`config.mk`:
```
export PLATFORM = ihp-sg13g2
export DESIGN_NAME = ifetch_prefetch
export DESIGN_NICKNAME = d
export VERILOG_FILES = /design/src/rtl/ifetch_prefetch.sv
export SDC_FILE = /design/constraint.sdc
export NUM_CORES = 1
export LEC_CHECK = 0
export ABC_AREA = 1
export ABC_CLOCK_PERIOD_IN_PS = 1500
export CAP_MARGIN = 20
export CORE_AREA = 25 25 138 141
export DETAILED_ROUTE_END_ITERATION = 10
export DIE_AREA = 0 0 163 166
export DONT_BUFFER_PORTS = 1
export PLACE_DENSITY_LB_ADDON = 0.1
export SLEW_MARGIN = 20
export SYNTH_ARGS = -nofsm -noshare
export SYNTH_HDL_FRONTEND = slang
export SYNTH_SLANG_ARGS = --single-unit
```
`constraint.sdc`:
```
create_clock -name clk -period 1.5 [get_ports clk]
set_clock_uncertainty 0.2 [all_clocks]
set_input_delay 0.45 -clock clk [delete_from_list [all_inputs] [get_ports clk]]
set_output_delay 0.45 -clock clk [all_outputs]
set_load 0.01 [all_outputs]
```
`src/rtl/ifetch_prefetch.sv`:
```
// Instruction prefetcher: one outstanding byte fetch into a DEPTH-entry FIFO, flushed on redirect.
// Latency: ack-to-instr_valid 1 cycle (0 with IFETCH_BYPASS_EN when empty); stall holds the head, fetch throttles when full.
// Backpressure: stall=1 holds the FIFO head; fetch stops issuing once queued plus in-flight words would exceed DEPTH.
module ifetch_prefetch #(
   parameter int ADDR_W = 8,
   parameter int DEPTH  = 4
) (
   input  logic              clk,
   input  logic              rst,
   output logic              mem_req,
   output logic [ADDR_W-1:0] mem_addr,
   input  logic              mem_ack,
   input  logic [7:0]        mem_rdata,
   input  logic              redirect,
   input  logic [ADDR_W-1:0] redirect_pc,
   input  logic              stall,
   output logic [7:0]        instr_out,
   output logic [ADDR_W-1:0] instr_pc,
   output logic              instr_valid
);

   localparam int PTR_W = $clog2(DEPTH);
   localparam int CNT_W = PTR_W + 1;
   localparam logic [CNT_W-1:0] FULL = CNT_W'(DEPTH);

   typedef enum logic [1:0] {S_IDLE, S_WAIT, S_DROP} state_t;

   state_t            state_q, state_d;
   logic [ADDR_W-1:0] fpc_q, fpc_d;
   logic [ADDR_W-1:0] addr_q, addr_d;
   logic [CNT_W-1:0]  count_q, count_d;
   logic [PTR_W-1:0]  wr_ptr_q, wr_ptr_d;
   logic [PTR_W-1:0]  rd_ptr_q, rd_ptr_d;
   logic [7:0]        dat_q [DEPTH];
   logic [ADDR_W-1:0] pc_q  [DEPTH];

   logic fifo_empty;
   logic accept_ack;
   logic bypass_take;
   logic push;
   logic pop;

   assign fifo_empty = (count_q == '0);
   // Only an ack for a live (non-dropped) request carries a usable word.
   assign accept_ack = (state_q == S_WAIT) && mem_ack && !redirect;

`ifdef IFETCH_BYPASS_EN
   logic bypass_hit;
   assign bypass_hit  = accept_ack && fifo_empty;
   assign bypass_take = bypass_hit && !stall;
`else
   assign bypass_take = 1'b0;
`endif

   assign push = accept_ack && !bypass_take;
   assign pop  = !fifo_empty && !stall && !redirect;

   always_comb begin
      instr_valid = !fifo_empty;
      instr_out   = fifo_empty ? 8'h00 : dat_q[rd_ptr_q];
      instr_pc    = fifo_empty ? '0 : pc_q[rd_ptr_q];
`ifdef IFETCH_BYPASS_EN
      if (bypass_hit) begin
         instr_valid = 1'b1;
         instr_out   = mem_rdata;
         instr_pc    = fpc_q;
      end
`endif
   end

   assign mem_req  = (state_q != S_IDLE);
   assign mem_addr = addr_q;

   always_comb begin
      state_d = state_q;
      fpc_d   = fpc_q;
      addr_d  = addr_q;
      case (state_q)
         S_IDLE: begin
            // The FIFO only grows on an ack, so count<DEPTH here leaves room for the one in-flight word.
            if (!redirect && (count_q < FULL)) begin
               state_d = S_WAIT;
               addr_d  = fpc_q;
            end
         end
         S_WAIT: begin
            if (mem_ack) begin
               state_d = S_IDLE;
               if (!redirect) fpc_d = fpc_q + ADDR_W'(1);
            end else if (redirect) begin
               state_d = S_DROP;
            end
         end
         S_DROP: begin
            if (mem_ack) state_d = S_IDLE;
         end
         default: state_d = S_IDLE;
      endcase
      if (redirect) fpc_d = redirect_pc;
   end

   always_comb begin
      count_d  = count_q;
      wr_ptr_d = wr_ptr_q;
      rd_ptr_d = rd_ptr_q;
      if (redirect) begin
         count_d  = '0;
         wr_ptr_d = '0;
         rd_ptr_d = '0;
      end else begin
         if (push) wr_ptr_d = wr_ptr_q + PTR_W'(1);
         if (pop)  rd_ptr_d = rd_ptr_q + PTR_W'(1);
         case ({push, pop})
            2'b10:   count_d = count_q + CNT_W'(1);
            2'b01:   count_d = count_q - CNT_W'(1);
            default: count_d = count_q;
         endcase
      end
   end

   always_ff @(posedge clk or negedge rst) begin
      if (!rst) begin
         state_q  <= S_IDLE;
         fpc_q    <= '0;
         addr_q   <= '0;
         count_q  <= '0;
         wr_ptr_q <= '0;
         rd_ptr_q <= '0;
      end else begin
         state_q  <= state_d;
         fpc_q    <= fpc_d;
         addr_q   <= addr_d;
         count_q  <= count_d;
         wr_ptr_q <= wr_ptr_d;
         rd_ptr_q <= rd_ptr_d;
      end
   end

   // Storage needs no reset: outputs are gated by the count.
   always_ff @(posedge clk) begin
      if (push) begin
         dat_q[wr_ptr_q] <= mem_rdata;
         pc_q[wr_ptr_q]  <= fpc_q;
      end
   end

endmodule

```
`ihp-sg13g2_excerpts/config.mk`:
```
# From ihp-sg13g2/config.mk (excerpt)
# A value set with ?= is a default, which the design's own settings replace.
export DONT_USE_CELLS += \
sg13g2_lgcp_1 \
sg13g2_sighold \
sg13g2_slgcp_1 \
sg13g2_dfrbp_2
export IO_PLACER_V ?= Metal2
export IO_PLACER_H ?= Metal3
export MIN_ROUTING_LAYER    ?= Metal2
export MAX_ROUTING_LAYER    ?= Metal5
```
`ihp-sg13g2_excerpts/tech.lef`:
```
# From ihp-sg13g2/lef/sg13g2_tech.lef (excerpt)
LAYER Metal2
  TYPE ROUTING ;
  DIRECTION VERTICAL ;
  PITCH 0.48 ;
  WIDTH 0.20 ;
END Metal2
LAYER Metal3
  TYPE ROUTING ;
  DIRECTION HORIZONTAL ;
  PITCH 0.42 ;
  WIDTH 0.20 ;
END Metal3
LAYER Metal4
  TYPE ROUTING ;
  DIRECTION VERTICAL ;
  PITCH 0.48 ;
  WIDTH 0.20 ;
END Metal4
LAYER Metal5
  TYPE ROUTING ;
  DIRECTION HORIZONTAL ;
  PITCH 0.42 ;
  WIDTH 0.20 ;
END Metal5
# From ihp-sg13g2/lef/sg13g2_stdcell.lef (excerpt)
SITE CoreSite
  CLASS CORE ;
  SIZE 0.48 BY 3.78 ;
END CoreSite
```
`ihp-sg13g2_excerpts/setRC.tcl`:
```
# From ihp-sg13g2/setRC.tcl (excerpt)
# kohm/um and pF/um, for estimates until the routed wires are extracted.
set_layer_rc -layer Metal2 -resistance 2.53519E-03 -capacitance 1.69121E-04
set_layer_rc -layer Metal3 -resistance 1.54329E-03 -capacitance 1.82832E-04
set_layer_rc -layer Metal4 -resistance 6.31424E-04 -capacitance 1.66454E-04
set_layer_rc -layer Metal5 -resistance 6.84051E-04 -capacitance 8.57431E-05
set_wire_rc -signal -resistance 2.07259E-03 -capacitance 1.73072E-04
set_wire_rc -clock -resistance 2.48603E-03 -capacitance 1.44812E-04
```
`ihp-sg13g2_excerpts/cells.lib`:
```
/* Parts of the Liberty data used for synthesis and timing (excerpt, values as in the source). It
   holds, for a selection of cell families, the type with the most instances after synthesis of the
   first run. It also covers part of the worst setup path after layout of the first run. Delay
   tables are given for some arcs of that path, cut to the rows and columns near its slews and
   loads. The other tables are samples, cut to their first index points. Everything else is left
   out. */
/* ihp-sg13g2/lib/sg13g2_stdcell_typ_1p20V_25C.lib */
library (sg13g2_stdcell_typ_1p20V_25C) {
  delay_model : table_lookup;
  capacitive_load_unit (1,pf);
  leakage_power_unit : "1pW";
  time_unit : "1ns";
  voltage_unit : "1V";
  nom_temperature : 25;
  nom_voltage : 1.2;
  operating_conditions (sg13g2_stdcell_typ_1p20V_25C) {
    process : 1;
    temperature : 25;
    voltage : 1.2;
  }
  power_lut_template (POWER_7x7ds1) {
    variable_1 : input_transition_time;
    variable_2 : total_output_net_capacitance;
  }
  lu_table_template (TIMING_DELAY_7x7ds1) {
    variable_1 : input_net_transition;
    variable_2 : total_output_net_capacitance;
  }
  power_lut_template (passive_POWER_7x1ds1) {
    variable_1 : input_transition_time;
  }
  cell (sg13g2_a21oi_2) {
    area : 14.5152;
    pin (Y) {
      direction : "output";
      function : "!((A1*A2)+B1)";
      max_capacitance : 0.6;
      timing () {
        related_pin : "A2";
        timing_sense : negative_unate;
        timing_type : combinational;
        cell_rise (TIMING_DELAY_7x7ds1) {
          index_1 ("0.0186, 0.0966");
          index_2 ("0.001, 0.0468, 0.078");
          values ( \
            "0.0509954, 0.185723, 0.276053", \
            "0.0785486, 0.218856, 0.309313" \
          );
        }
      }
    }
    pin (A1) {
      direction : "input";
      capacitance : 0.00581304;
      rise_capacitance : 0.00575811;
      fall_capacitance : 0.00586796;
    }
    pin (A2) {
      direction : "input";
      capacitance : 0.00608028;
      rise_capacitance : 0.00617136;
      fall_capacitance : 0.0059892;
    }
    pin (B1) {
      direction : "input";
      capacitance : 0.00564011;
      rise_capacitance : 0.00578165;
      fall_capacitance : 0.00549856;
    }
  }
  cell (sg13g2_buf_8) {
    area : 23.5872;
    pin (X) {
      direction : "output";
      function : "A";
      max_capacitance : 2.4;
      timing () {
        related_pin : "A";
        timing_sense : positive_unate;
        timing_type : combinational;
        cell_fall (TIMING_DELAY_7x7ds1) {
          index_1 ("0.0186, 0.0966");
          index_2 ("0.001, 0.1872");
          values ( \
            "0.0630408, 0.128584", \
            "0.100198, 0.166951" \
          );
        }
      }
    }
    pin (A) {
      direction : "input";
      capacitance : 0.00856578;
      rise_capacitance : 0.00870885;
      fall_capacitance : 0.00842272;
    }
  }
  cell (sg13g2_dfrbpq_1) {
    area : 48.9888;
    cell_leakage_power : 510.516;
    pin (Q) {
      direction : "output";
      function : "IQ";
      max_capacitance : 0.3;
    }
    pin (CLK) {
      direction : "input";
      capacitance : 0.00276968;
      rise_capacitance : 0.00296935;
      fall_capacitance : 0.00253673;
      internal_power () {
        rise_power (passive_POWER_7x1ds1) {
          index_1 ("0.0186, 0.0966");
          values ( \
            "0.0110468, 0.0106605" \
          );
        }
      }
    }
    pin (D) {
      direction : "input";
      capacitance : 0.00141962;
      rise_capacitance : 0.00140953;
      fall_capacitance : 0.00142972;
    }
    pin (RESET_B) {
      direction : "input";
      capacitance : 0.00508666;
      rise_capacitance : 0.00509659;
      fall_capacitance : 0.00507838;
    }
    ff (IQ,IQN) {
      clear : "RESET_B'";
      clocked_on : "CLK";
      next_state : "D";
    }
  }
  cell (sg13g2_dfrbpq_2) {
    area : 50.8032;
    pin (Q) {
      direction : "output";
      function : "IQ";
      max_capacitance : 0.6;
      timing () {
        related_pin : "CLK";
        timing_sense : non_unate;
        timing_type : rising_edge;
        cell_rise (TIMING_DELAY_7x7ds1) {
          index_1 ("0.0186, 0.0966, 0.174");
          index_2 ("0.001, 0.0468, 0.078");
          values ( \
            "0.167479, 0.239245, 0.282804", \
            "0.205028, 0.276785, 0.320311", \
            "0.230715, 0.302456, 0.345941" \
          );
        }
      }
    }
    pin (CLK) {
      direction : "input";
      capacitance : 0.00277906;
      rise_capacitance : 0.00297907;
      fall_capacitance : 0.00254571;
    }
    pin (D) {
      direction : "input";
      capacitance : 0.00142328;
      rise_capacitance : 0.00141333;
      fall_capacitance : 0.00143324;
    }
    pin (RESET_B) {
      direction : "input";
      capacitance : 0.00513072;
      rise_capacitance : 0.00514108;
      fall_capacitance : 0.00512209;
    }
    ff (IQ,IQN) {
      clear : "RESET_B'";
      clocked_on : "CLK";
      next_state : "D";
    }
  }
  cell (sg13g2_inv_1) {
    area : 5.4432;
    cell_leakage_power : 63.0032;
    pin (Y) {
      direction : "output";
      function : "!(A)";
      max_capacitance : 0.3;
    }
    pin (A) {
      direction : "input";
      capacitance : 0.00286745;
      rise_capacitance : 0.0029192;
      fall_capacitance : 0.00281571;
    }
  }
  cell (sg13g2_inv_4) {
    area : 10.8864;
    pin (Y) {
      direction : "output";
      function : "!(A)";
      max_capacitance : 1.2;
      timing () {
        related_pin : "A";
        timing_sense : negative_unate;
        timing_type : combinational;
        cell_fall (TIMING_DELAY_7x7ds1) {
          index_1 ("0.0186, 0.0966, 0.174");
          index_2 ("0.001, 0.0936");
          values ( \
            "0.0162646, 0.0721143", \
            "0.0319803, 0.117677", \
            "0.0399339, 0.151627" \
          );
        }
      }
    }
    pin (A) {
      direction : "input";
      capacitance : 0.0112211;
      rise_capacitance : 0.0114223;
      fall_capacitance : 0.0110198;
    }
  }
  cell (sg13g2_nand2_1) {
    area : 7.2576;
    cell_leakage_power : 81.2456;
    pin (Y) {
      direction : "output";
      function : "!(A*B)";
      max_capacitance : 0.3;
    }
    pin (A) {
      direction : "input";
      capacitance : 0.00288593;
      rise_capacitance : 0.00292764;
      fall_capacitance : 0.00284422;
    }
    pin (B) {
      direction : "input";
      capacitance : 0.00297812;
      rise_capacitance : 0.00309603;
      fall_capacitance : 0.0028602;
    }
  }
  cell (sg13g2_nand2b_1) {
    area : 9.072;
    pin (Y) {
      direction : "output";
      function : "!(!A_N*B)";
      max_capacitance : 0.3;
      timing () {
        related_pin : "B";
        timing_sense : negative_unate;
        timing_type : combinational;
        cell_rise (TIMING_DELAY_7x7ds1) {
          index_1 ("0.0186, 0.0966, 0.174");
          index_2 ("0.001, 0.0234");
          values ( \
            "0.0261567, 0.0904872", \
            "0.0523392, 0.133828", \
            "0.0661732, 0.168479" \
          );
        }
      }
    }
    pin (A_N) {
      direction : "input";
      capacitance : 0.00224218;
      rise_capacitance : 0.0022721;
      fall_capacitance : 0.00221226;
    }
    pin (B) {
      direction : "input";
      capacitance : 0.00302537;
      rise_capacitance : 0.00314371;
      fall_capacitance : 0.00290704;
    }
  }
  cell (sg13g2_nand3_1) {
    area : 9.072;
    pin (Y) {
      direction : "output";
      function : "!(A*B*C)";
      max_capacitance : 0.3;
      timing () {
        related_pin : "A";
        timing_sense : negative_unate;
        timing_type : combinational;
        cell_fall (TIMING_DELAY_7x7ds1) {
          index_1 ("0.0186, 0.0966");
          index_2 ("0.001, 0.0234");
          values ( \
            "0.0439296, 0.180243", \
            "0.0694206, 0.217081" \
          );
        }
      }
    }
    pin (A) {
      direction : "input";
      capacitance : 0.00287977;
      rise_capacitance : 0.00291574;
      fall_capacitance : 0.0028438;
    }
    pin (B) {
      direction : "input";
      capacitance : 0.00300949;
      rise_capacitance : 0.00311491;
      fall_capacitance : 0.00290407;
    }
    pin (C) {
      direction : "input";
      capacitance : 0.00297917;
      rise_capacitance : 0.00310025;
      fall_capacitance : 0.00285809;
    }
  }
  cell (sg13g2_o21ai_1) {
    area : 9.072;
    cell_leakage_power : 126.64;
    pin (Y) {
      direction : "output";
      function : "!((A1+A2)*B1)";
      max_capacitance : 0.3;
      internal_power () {
        related_pin : "B1";
        rise_power (POWER_7x7ds1) {
          index_1 ("0.0186, 0.0966, 0.174");
          index_2 ("0.001, 0.0234");
          values ( \
            "0.00172614, 0.00224959", \
            "0.00156982, 0.00200902", \
            "0.00172095, 0.00186158" \
          );
        }
      }
    }
    pin (A1) {
      direction : "input";
      capacitance : 0.00337155;
      rise_capacitance : 0.00346418;
      fall_capacitance : 0.00327892;
    }
    pin (A2) {
      direction : "input";
      capacitance : 0.0033406;
      rise_capacitance : 0.00352754;
      fall_capacitance : 0.00315366;
    }
    pin (B1) {
      direction : "input";
      capacitance : 0.00320963;
      rise_capacitance : 0.00329962;
      fall_capacitance : 0.00311964;
    }
  }
}
```
Word level (Yosys, flattened, before mapping)

Memories as Yosys holds them, arrays and structs flattened.
Cells that the tools add are included.

Register bits: 25
RAM bits: 64
Word-level logic and storage cells: 58
Memories: 2

Memories:

| name  | words | bits a word | read ports | clocked after memory_dff | wr ports | line | source |
|---|---|---|---|---|---|---|---|
| dat_q | 4     | 8           | 1          | 0                        | 1        | 34   | `logic [7:0] dat_q [DEPTH];` |
| pc_q  | 4     | 8           | 1          | 0                        | 1        | 35   | `logic [ADDR_W-1:0] pc_q [DEPTH];` |

Add/subtract/negate cells: 5
$lt $le $gt $ge: 1
Equal/unequal tests: 7
Muxes and demuxes: 18
Reduce and logical (&&, ||, !) cells: 19

Operators by type and width:

| cell                                                                   | number |
|---|---|
| 8-bit 2-to-1 mux                                                       | 5 |
| 2-bit 2-to-1 mux                                                       | 8 |
| 2-bit nonzero test                                                     | 5 |
| 8-bit by 1-bit adder with 8-bit output (second input constant)         | 1 |
| 2-bit one-hot mux with 3 select lines                                  | 1 |
| 3-bit one-hot mux with 2 select lines                                  | 1 |
| 1-bit logical AND                                                      | 5 |
| 2-bit by 1-bit adder with 2-bit output (second input constant)         | 2 |
| 2-bit by 1-bit equality test with 1-bit output (second input constant) | 2 |
| 2-bit equality test (second input constant)                            | 2 |
| 2-bit != test (second input constant)                                  | 2 |
| 2-bit AND reduction                                                    | 2 |
| 3-bit by 1-bit adder with 3-bit output (second input constant)         | 1 |
| 1-bit logical NOT                                                      | 3 |
| 3-bit logical NOT                                                      | 1 |
| 3-bit less-than comparator (second input constant)                     | 1 |
| 3-bit 2-to-1 mux                                                       | 1 |
| 3-bit != test (second input constant)                                  | 1 |
| 3-bit AND reduction                                                    | 1 |
| 3-bit nonzero test                                                     | 1 |
| 3-bit by 1-bit subtractor with 3-bit output (second input constant)    | 1 |
| 2-bit logical NOT                                                      | 1 |
| 1-bit 2-to-1 mux                                                       | 2 |

Logic depth before layout (Yosys ltp)

Gate-level depths: netlist of the first run.

Word-level depth: 7
Mapped depth: 9

Worst setup path before layout of the first run

No wires, ideal clock.

Path type: input to register
Start: input mem_ack
End: memory pc_q[1][2]
Data arrival time: 1.147 ns
Data required time: 1.172 ns
Path slack: 0.025 ns
Stages: 7
Cells stage by stage: nand3_1 nor2_2 inv_2 nor2_2 nand2_2 buf_4 o21ai_1

Word-level cells in the longest chain between the ends: 4

Ends and longest elaborated chain:

| what                                   | line | source |
|---|---|---|
| start, declared                        | 12   | `input logic mem_ack,` |
| 1-bit logical AND (2 in series)        | 45   | `assign accept_ack = (state_q == S_WAIT) && mem_ack && !redirect;` |
| 1-bit 2-to-1 mux                       | 141  | `if (push) begin` |
| 1-bit 2-to-1 mux (implied by the code) | 143  | `pc_q[wr_ptr_q] <= fpc_q;` |
| end, declared                          | 35   |  |

No other way between the ends.

Worst setup path in the final report of the first run

Start: register rd_ptr_q[0]
End: output instr_pc[1]

Word-level cells in the longest chain between the ends: 2

Ends and longest elaborated chain:

| what                   | line | source |
|---|---|---|
| start, declared        | 33   | `logic [PTR_W-1:0] rd_ptr_q, rd_ptr_d;` |
| start signal, assigned | 135  | `rd_ptr_q <= rd_ptr_d;` |
| memory read 4 x 8 bit  | n/a  |  |
| 8-bit 2-to-1 mux       | 61   | `instr_pc = fifo_empty ? '0 : pc_q[rd_ptr_q];` |
| end, declared          | 18   | `output logic [ADDR_W-1:0] instr_pc,` |

No other way between the ends.

The excerpt's cells in the synthesized netlist of the first run

Instances and area:

| cell                          | number | total area (um2) |
|---|---|---|
| o21ai_1                       | 98     | 889.1 |
| nand2_1                       | 98     | 711.2 |
| dfrbpq_1                      | 89     | 4360.0 |
| inv_1                         | 47     | 255.8 |
| nand2b_1                      | 32     | 290.3 |
| nand3_1                       | 24     | 217.7 |
| inv_4                         | 1      | 10.9 |
| types not in the excerpt (15) | 103    | 992.3 |
| total                         | 492    | 7727.4 |

Slew, load and delay along the final worst setup path of the first run

Loads are pin plus wire capacitance. Wire resistance can move a delay away from a plain table lookup.

Path type: register to output
Launch clock arrival: 0.3392 ns

Arc by arc:

| cell     | timing arc | edge in and out | wire delay to the input (ns) | slew at the input (ns) | output load (pF) | cell delay (ns) |
|---|---|---|---|---|---|---|
| dfrbpq_2 | CLK->Q     | rise->rise      | 0.0000                       | 0.0354                 | 0.0180           | 0.2022 |
| inv_4    | A->Y       | rise->fall      | 0.0002                       | 0.0492                 | 0.0382           | 0.0490 |
| buf_8    | A->X       | fall->fall      | 0.0009                       | 0.0400                 | 0.0498           | 0.0900 |
| buf_8    | A->X       | fall->fall      | 0.0011                       | 0.0336                 | 0.0340           | 0.0818 |
| nand2b_1 | B->Y       | fall->rise      | 0.0002                       | 0.0279                 | 0.0053           | 0.0421 |
| nand3_1  | A->Y       | rise->fall      | 0.0000                       | 0.0366                 | 0.0084           | 0.0956 |
| a21oi_2  | A2->Y      | fall->rise      | 0.0001                       | 0.0915                 | 0.0158           | 0.1217 |

Data arrival time: 1.0244 ns
Data required time: 0.8500 ns
Path slack: -0.1744 ns

==> results of run 1 <==
per-stage QoR:
step | std cells | hold slack, ps | worst slack [ps]
2_1_floorplan | 555 | 64.20 | 25.15
3_3_place_gp | 581 | 74.63 | 16.39
3_5_place_dp | 581 | 79.21 | 7.182
4_1_cts | 611 | 8.470 | -182.3
5_1_grt | 616 | 3.270 | -255.1
6_report | 616 | 27.76 | -174.4
synthesized netlist by cell type:
library cell / count
nand2_1: 98
nand2_2: 4
dfrbpq_1: 89
nand3b_1: 1
nor4_1: 1
xnor2_1: 3
buf_4: 12
inv_1: 47
and2_1: 1
nand2b_1: 32
a21oi_1: 42
nand3_1: 24
buf_1: 14
nand4_1: 1
nor2_2: 3
o21ai_1: 98
tiehi: 1
inv_4: 1
nor3_1: 3
a22oi_1: 4
inv_2: 1
nor2_1: 12
kinds of logic (layout without fill, tap and decap cells):
group | count (synthesis) | after routing | share of synthesized area
flip-flops | 89 | 89 | 0.5642
AO/OA/AOI/OAI | 144 | 144 | 0.1700
other | 1 | 64 | 0.0009392
buffers and inverters | 75 | 136 | 0.07114
AND/OR/NAND/NOR | 180 | 180 | 0.1881
XOR/XNOR | 3 | 3 | 0.005635
routing by layer:
metal	global-route usage	vias to the layer above
Metal4	0	0
Metal5	0	-
Metal2	0.1895	1578
Metal1	-	1867
Metal3	0.1109	50
critical path, stage by stage (launching register included):
cell and delay, ps:
dfrbpq_2 200, inv_4 50, buf_8 90, buf_8 80
nand2b_1 40, nand3_1 100, a21oi_2 120
registers in the layout, indices dropped and copies added (netlist names):
name	cells
wr_ptr_q	2
state_q	2
count_q	3
fpc_q	8
mem_addr	8
rd_ptr_q	2
dat_q	32
pc_q	32
placed cells by master (no fill, tap or decap), drive strengths merged:
cell type	netlist	layout
nand2	102	102
o21ai	98	98
dfrbpq	89	89
buf	26	77
tiehi	1	64
inv	49	56
a21oi	42	42
nand2b	32	32
nand3	24	24
nor2	15	15
a22oi	4	4
nor3	3	3
xnor2	3	3
dlygate4sd3	0	3
and2	1	1
nor4	1	1
nand4	1	1
nand3b	1	1
timing repair:
item | in CTS | in global routing
pin swaps | 12 | 18
setup buffers | 5 | 3
hold endpoints to repair | 1 | 5
endpoints found under the setup margin | 17 | 17
hold buffers | 1 | 2
resized for setup | 61 | 12
area by class of cell:
cell class	count	area, um2
clock inverters	7	38.10
flip-flops and latches	89	4364
multi-input cells	327	2970
tie cells	64	464.5
clock buffers	17	391.9
fillers	559	3291
repair buffers	63	927.2
inverters	49	290.3
final timing paths:
| path | to | startpoint | cells past startpoint | slack (ps) |
|---|---|---|---|---|
| setup / recovery | instr_pc[1] | rd_ptr_q[0] | 6 | -170 |
| hold / removal | fpc_q[5] | redirect_pc[5] | 2 | 30 |
| setup reg to reg | dat_q[0][0] | state_q[1] | 8 | 190 |
| hold reg to reg | pc_q[0][2] | pc_q[0][2] | 2 | 90 |
| max in group asynchronous | wr_ptr_q[1] | rst | 1 | 170 |
| min in group asynchronous | mem_addr[3] | rst | 1 | 480 |
report_power, final:
part | switching (mW) | internal (mW)
Sequential | 0.261 | 4.09
Combinational | 1.25 | 1.04
Clock | 0.598 | 0.819
==> results_dict.tcl, run 1 <==
set metrics [dict create \
    drt-pass1-iter-count 4 \
    chipWidth_um 163 \
    p_leak_nw 268.8 \
    route.detailed.drc 0 \
    cts_root_buf "buf_4" \
    row_count 30 \
    drt_iter0_markers 233 \
    final_area_um2 9446 \
    worst_slew_margin_rel 0.7754 \
    synth_warnings 1 \
    drv_fanout 2 \
    grt_pass1_wl_mm 22.82 \
    dieArea_um2 27060 \
    peakVddDrop_v 0.01305 \
    finalHoldViolations 0 \
    max-cap-violations 0 \
    drive_gt1_frac 0.1607 \
    io_pins 47 \
    ys_types 22 \
    final.setup.worst_slack_ps -174.4 \
    hold_path.class "input pin to register" \
    metal4WireLength_um 270 \
    synth_area_leader_cell "dfrbpq_1" \
    cts_num_sinks 89 \
    portBuffers 0 \
    grt-ovfl-total 0 \
    routed_wirelength_mm 13.90 \
    postSynthAreaPerCell_um2 15.71 \
    ant_nets 0 \
    core_um2 12740 \
    top_layer_used "Metal4" \
    clkTransAtPathRegs_ps 40 \
    crit_path_end_kind "output port" \
    finalSetupTns_ps -2334 \
    cp_data_required_time_ps 850 \
    cts_buffer_depth 2 \
    cts_made_buffers 17 \
    wl_metal3_mm 5.988 \
    failed_checks "fanout limit, setup timing" \
    place.gp.congestion 0.4952 \
    finalCritPeriodShare 1.116 \
    ys_seq_elements 89 \
    clk-insertion-delay-late_ps 340 \
    slew_viol_final 0 \
    synthTopCellsByArea "dfrbpq_1, o21ai_1, nand2_1" \
    power_mw 8.059 \
    yosysTopAreaCellShare 0.5642 \
    utilization 0.7416 \
    worstSetupPathType "register to output port" \
    min_period_ps 1674 \
    nNetsFinal 632 \
    grt.total_usage 0.07312 \
    grt_pass1_vias 3573 \
    critPathArrivalTime_ps 1020 \
    htree_levels 4 \
    cts_tree "done" \
    crit_path_start_kind "register" \
    antenna_found_initial 0 \
    vias 3495 \
    cellPowerDensity_nw_per_um2 853.2 \
    num_antenna_cells 0 \
    initial_core_util 0.6067 \
    wire_per_inst_um 22.57 \
    taps 0 \
    placed_area_um2 8470 \
    ys_seq_area_frac 0.5642 \
    synthesis.area_um2 7728 \
    status "complete, but fails checks" \
    tightest_slew_ps 563.1 \
    via_per_inst 5.674 \
    syn_inst 492 \
    wl_metal2_mm 7.645 \
    syn2layout_area_growth_pct 22.24 \
    fmax_ghz 0.5972 \
    grt_max_degree 26 \
    die_h_um 166 \
    rsz0062_at_grt "yes" \
    cp_max_fo 8 \
    hpwl_mm 10.44 \
    setup_violations 16 \
]
No activity file was read; power rests on OpenSTA's default activity.
==> run 2: changes to the inputs <==
Settings changed: CORE_AREA 25 25 138 141 to 25 25 140 143, DIE_AREA 0 0 163 166 to 0 0 165 168.
==> run 2 against run 1 <==
Cell count fell by 0.81%; core utilization fell by 1.7 points; highest routed layer unchanged; final area down 0.60%; critical endpoint is now instr_out[2]; critical path type unchanged; sequential cell count unchanged; the run still ends with fanout limit, setup timing unresolved.
==> results_dict.tcl, run 2 (same netlist as run 1, synthesis figures left out) <==
set metrics [dict create \
    grt_pass1_wl_mm 22.90 \
    finalCritPeriodShare 1.117 \
    initial_core_util 0.5965 \
    tightest_slew_ps 275.4 \
    vias 3508 \
    p_leak_nw 283.9 \
    ant_nets 0 \
    swShare 0.2620 \
    die_h_um 168 \
    hpwl_mm 10.70 \
    chipWidth_um 165 \
    taps 0 \
    worst_slew_margin_rel 0.8902 \
    route.detailed.drc 0 \
    syn2layout_area_growth_pct 21.51 \
    antenna_found_initial 0 \
    cts_num_sinks 89 \
    reg2reg_depth 8 \
    cp_top_family "buffers and inverters" \
    row_count 30 \
    portBuffers 0 \
    cts_root_buf "buf_4" \
    largestRegisters "dat_q (32), pc_q (32)" \
    max-cap-violations 0 \
    routed_wirelength_mm 14.46 \
    ff2ff_setup_slack_ps 160 \
    critPathArrivalTime_ps 1030 \
    drive_gt1_frac 0.1522 \
    grt_max_degree 26 \
    rsz0062_at_grt "yes" \
    slew_viol_final 0 \
    whs_ps 10.70 \
    drv_fanout 1 \
    failed_checks "fanout limit, setup timing" \
    clkPwrFrac 0.175 \
    rr_startpoint "state_q[1]" \
    crit_path_cell_trace "inv_4 > buf_8 > buf_16 > nand2b_1 > nand3_1 > a21oi_2" \
    crit_buf_inv 3 \
    htree_levels 4 \
    crit_path_start_kind "register" \
    power_mw 8.059 \
    num_antenna_cells 0 \
    clk-insertion-delay-late_ps 340 \
    place.gp.congestion 0.4884 \
    via_per_inst 5.741 \
    critPathMaxStageDelay_ps 200 \
    drt_iter0_markers 242 \
    io_pins 47 \
    fmax_ghz 0.5969 \
    cp_data_required_time_ps 850 \
    dieArea_um2 27720 \
    seq_power_share 0.540 \
    cts_tree "done" \
    crit_path_end_kind "output port" \
    worstSetupPathType "register to output port" \
    core_um2 12950 \
    final.setup.worst_slack_ps -175.3 \
    wire_per_inst_um 23.66 \
    internal-power_mw 5.947 \
    final_common_cell "o21ai_1" \
    nNetsFinal 627 \
    hold_path.class "input pin to asynchronous set/reset pin" \
    layout_common_cells "o21ai_1, nand2_1, dfrbpq_1, tiehi, inv_1" \
    status "complete, but fails checks" \
    setup_violations 16 \
    clkTransAtPathRegs_ps 40 \
    critPathSlowestCell "dfrbpq_2" \
    min_period_ps 1675 \
    pre_cts_ws_ps -4.384 \
    grt_pass1_vias 3566 \
    drt-pass1-iter-count 4 \
    power_switching_mw 2.111 \
    rr_endpoint "dat_q[0][3]" \
    cp_max_fo 8 \
    power_frac_comb 0.284 \
    grt.total_usage 0.07226 \
    cts_made_buffers 17 \
    peakVddDrop_v 0.01960 \
    utilization 0.7248 \
    cts_buffer_depth 2 \
    cellPowerDensity_nw_per_um2 858.3 \
    grt-ovfl-total 0 \
    finalHoldViolations 0 \
]
## run 2: cell count changes in the layout (fill, tap and decap cells not counted), sizes merged
cell and delta:
buf -5
## run 2: area by class of cell
| class | instances | area [um2] |
|---|---|---|
| Clock buffer | 17 | 391.9 |
| Tie cell | 64 | 464.5 |
| Sequential cell | 89 | 4365 |
| Multi-Input combinational cell | 327 | 2954 |
| Clock inverter | 7 | 38.10 |
| Inverter | 49 | 286.7 |
| Fill cell | 578 | 3565 |
| Timing Repair Buffer | 58 | 889.1 |
## run 2: per-layer routing
layer	routed length, um	vias up	part of all wire	track usage
Metal1	-	1862	-	-
Metal2	8026	1589	0.56	0.1839
Metal3	6152	57	0.43	0.1121
Metal4	277	0	0.019	0
Metal5	0	-	0	0
## run 2: power groups by stage
stage | Sequential (mW) | Clock (mW) | Combinational, mW
after floorplan | 4.29 | 0 | 1.21
after global placement | 4.36 | 0 | 1.67
after detailed placement | 4.37 | 0 | 1.74
after CTS | 4.36 | 1.44 | 2.18
after global routing | 4.41 | 1.53 | 2.53
final | 4.35 | 1.41 | 2.29
## run 2: timing repair
item | in CTS | in global routing
pin swaps | 24 | 10
resized for setup | 60 | 7
setup buffers | 6 | 1
endpoints found under the hold margin | 1 | 4
endpoints found under the setup margin | 17 | 17
gates cloned | 0 | 0
hold buffers | 1 | 2
## run 2: how the worst max path moves through the flow
| stage | start | endpoint | slack, ps | depth (start not counted) |
|---|---|---|---|---|
| 5_1_grt | rd_ptr_q[0] | instr_pc[0] | -260 | 6 |
| 6_report | rd_ptr_q[0] | instr_out[2] | -180 | 6 |
| 3_5_place_dp | mem_ack | dat_q[3][5] | -4 | 8 |
| 4_1_cts | rd_ptr_q[0] | instr_pc[4] | -170 | 6 |
| 2_1_floorplan | mem_ack | pc_q[1][2] | 30 | 7 |
| 3_3_place_gp | mem_ack | dat_q[3][1] | 50 | 8 |
## run 2: through the flow
stage / cell area [um2] / setup TNS [ps] / std cells
3_3_place_gp: 8395 / 0 / 577
5_1_grt: 9390 / -3802 / 611
4_1_cts: 9266 / -2498 / 608
2_1_floorplan: 8185 / 0 / 555
3_5_place_dp: 8395 / -4.530 / 577
6_report: 9390 / -2393 / 611
==> run 3: changes to the inputs <==
Settings changed: CTS_BUF_LIST set to sg13g2_buf_8 sg13g2_buf_16, SKIP_LAST_GASP set to 1.
==> run 3 against run 2 <==
Sequential cell count stayed put; the flow still finishes with violations (fanout limit, setup timing); total power increased by 10%; count of clock-buffer cells in the layout stayed put; routed wire length down 1.9%; combinational power decreased by 5%; largest cell class unchanged; critical path type unchanged.
==> results_dict.tcl, run 3 (same netlist as run 1, synthesis figures left out) <==
set metrics [dict create \
    status "complete, but fails checks" \
    failed_checks "fanout limit, setup timing" \
    cellPowerDensity_nw_per_um2 924.2 \
    nNetsFinal 623 \
    fillers 554 \
    reg2reg_depth 9 \
    route.detailed.drc 0 \
    critPathSlowestCell "dfrbpq_2" \
    hold_start "redirect" \
    via_per_inst 5.802 \
    ff2ff_setup_slack_ps 190 \
    critPathMaxStageDelay_ps 200 \
    cp_max_fo 8 \
    critPathArrivalTime_ps 970 \
    max-cap-violations 0 \
    portBuffers 0 \
    initial_core_util 0.5965 \
    routed_wirelength_mm 14.18 \
    worst_slew_margin_rel 0.8906 \
    grt_pass1_vias 3573 \
    cts_root_buf "buf_8" \
    fmax_ghz 0.6184 \
    peakVddDrop_v 0.02442 \
    drt-pass1-iter-count 4 \
    clk-insertion-delay-late_ps 300 \
    slew_viol_final 0 \
    syn2layout_area_growth_pct 24.23 \
    crit_path_end_kind "output port" \
    fin_cells 607 \
    crit_path_start_kind "register" \
    drt_iter0_markers 199 \
    dpl.cell_count 577 \
    grt.total_usage 0.07323 \
    hold_path.class "input pin to register" \
    drv_fanout 1 \
    layout_common_cells "o21ai_1, nand2_1, dfrbpq_1, tiehi, inv_1" \
    cts_tree "done" \
    drive_gt1_frac 0.1466 \
    rr_startpoint "state_q[1]" \
    finalHoldViolations 0 \
    crit_path_cell_trace "buf_4 > buf_8 > nand2b_1 > nand3_1 > a21oi_2" \
    final_common_cell "o21ai_1" \
    taps 0 \
    whs_endpoint "state_q[0]" \
    dieArea_um2 27720 \
    grt_pass1_wl_mm 23.03 \
    clkTransAtPathRegs_ps 30 \
    tightest_slew_ps 274.4 \
    core_um2 12950 \
    place.gp.congestion 0.4884 \
    final.setup.worst_slack_ps -117.0 \
    rsz0062_at_grt "yes" \
    cts_num_sinks 89 \
    num_antenna_cells 0 \
    crit_buf_inv 2 \
    ant_nets 0 \
    cp_data_required_time_ps 850 \
    hold_depth 1 \
    setup_violations 16 \
    wire_per_inst_um 23.35 \
    io_pins 47 \
    cp_top_family "flip-flops" \
    cts_buffer_depth 2 \
    vias 3522 \
    cts_made_buffers 17 \
    whs_ps 44.33 \
    rr_endpoint "dat_q[3][5]" \
    p_leak_nw 279.8 \
    htree_levels 4 \
    worstSetupPathType "register to output port" \
    chipWidth_um 165 \
    crit_start "rd_ptr_q[0]" \
    hpwl_mm 10.70 \
    grt-ovfl-total 0 \
    row_count 30 \
    largestRegisters "dat_q (32), pc_q (32)" \
    antenna_found_initial 0 \
    die_h_um 168 \
    finalCritPeriodShare 1.078 \
    min_period_ps 1617 \
    grt_max_degree 26 \
]
[run 3: timing repair]
action	in CTS	in global routing
setup buffers	5	1
setup endpoints to repair	16	16
pin swaps	21	8
resized for setup	60	1
hold buffers	0	0
[run 3: layout make-up]
cell class | instances | area [um2] | share of cell area
repair buffers | 54 | 749.3 | 0.07806
inverters | 49 | 286.7 | 0.02986
tie cells | 64 | 464.5 | 0.04838
flip-flops and latches | 89 | 4364 | 0.4545
clock buffers | 17 | 749.3 | 0.07806
clock inverters | 7 | 38.10 | 0.003969
multi-input cells | 327 | 2948 | 0.3071
[run 3: routing by layer]
metal / vias up / GRT usage / routed length (um) / share of wire
Metal5: - / 0 / 0 / 0
Metal4: 0 / 0.0006420 / 371 / 0.026
Metal3: 79 / 0.1128 / 6100 / 0.43
Metal2: 1592 / 0.1866 / 7704 / 0.54
Metal1: 1851 / - / - / -
[run 3: worst max path at each step]
stage	end	slack [ps]	cells after the start
after global routing	instr_pc[4]	-180	6
after global placement	dat_q[3][1]	50	8
after detailed placement	dat_q[3][5]	-4	8
after floorplan	pc_q[1][2]	30	7
final	instr_pc[3]	-120	5
after CTS	instr_pc[4]	-130	6
[run 3: report_power, final]
| part | internal (mW) | switching [mW] | total [mW] |
|---|---|---|---|
| sequential | 4.09 | 0.262 | 4.35 |
| clock | 1.61 | 0.729 | 2.34 |
| combinational | 0.956 | 1.22 | 2.18 |
| total | 6.66 | 2.21 | 8.87 |
[run 3: metrics by stage]
| step | setup TNS, ps | power [mW] | utilization | worst slack (ps) | instance area [um2] |
|---|---|---|---|---|---|
| floorplan | 0 | 5.496 | - | 25.15 | 8185 |
| global placement | 0 | 6.026 | 0.6480 | 49.02 | 8395 |
| detailed placement | -4.530 | 6.112 | 0.6480 | -4.384 | 8395 |
| CTS | -1824 | 8.884 | 0.7398 | -131.2 | 9584 |
| global route | -2413 | 9.290 | 0.7410 | -177.3 | 9600 |
| finish | -1511 | 8.872 | 0.7410 | -117.0 | 9600 |
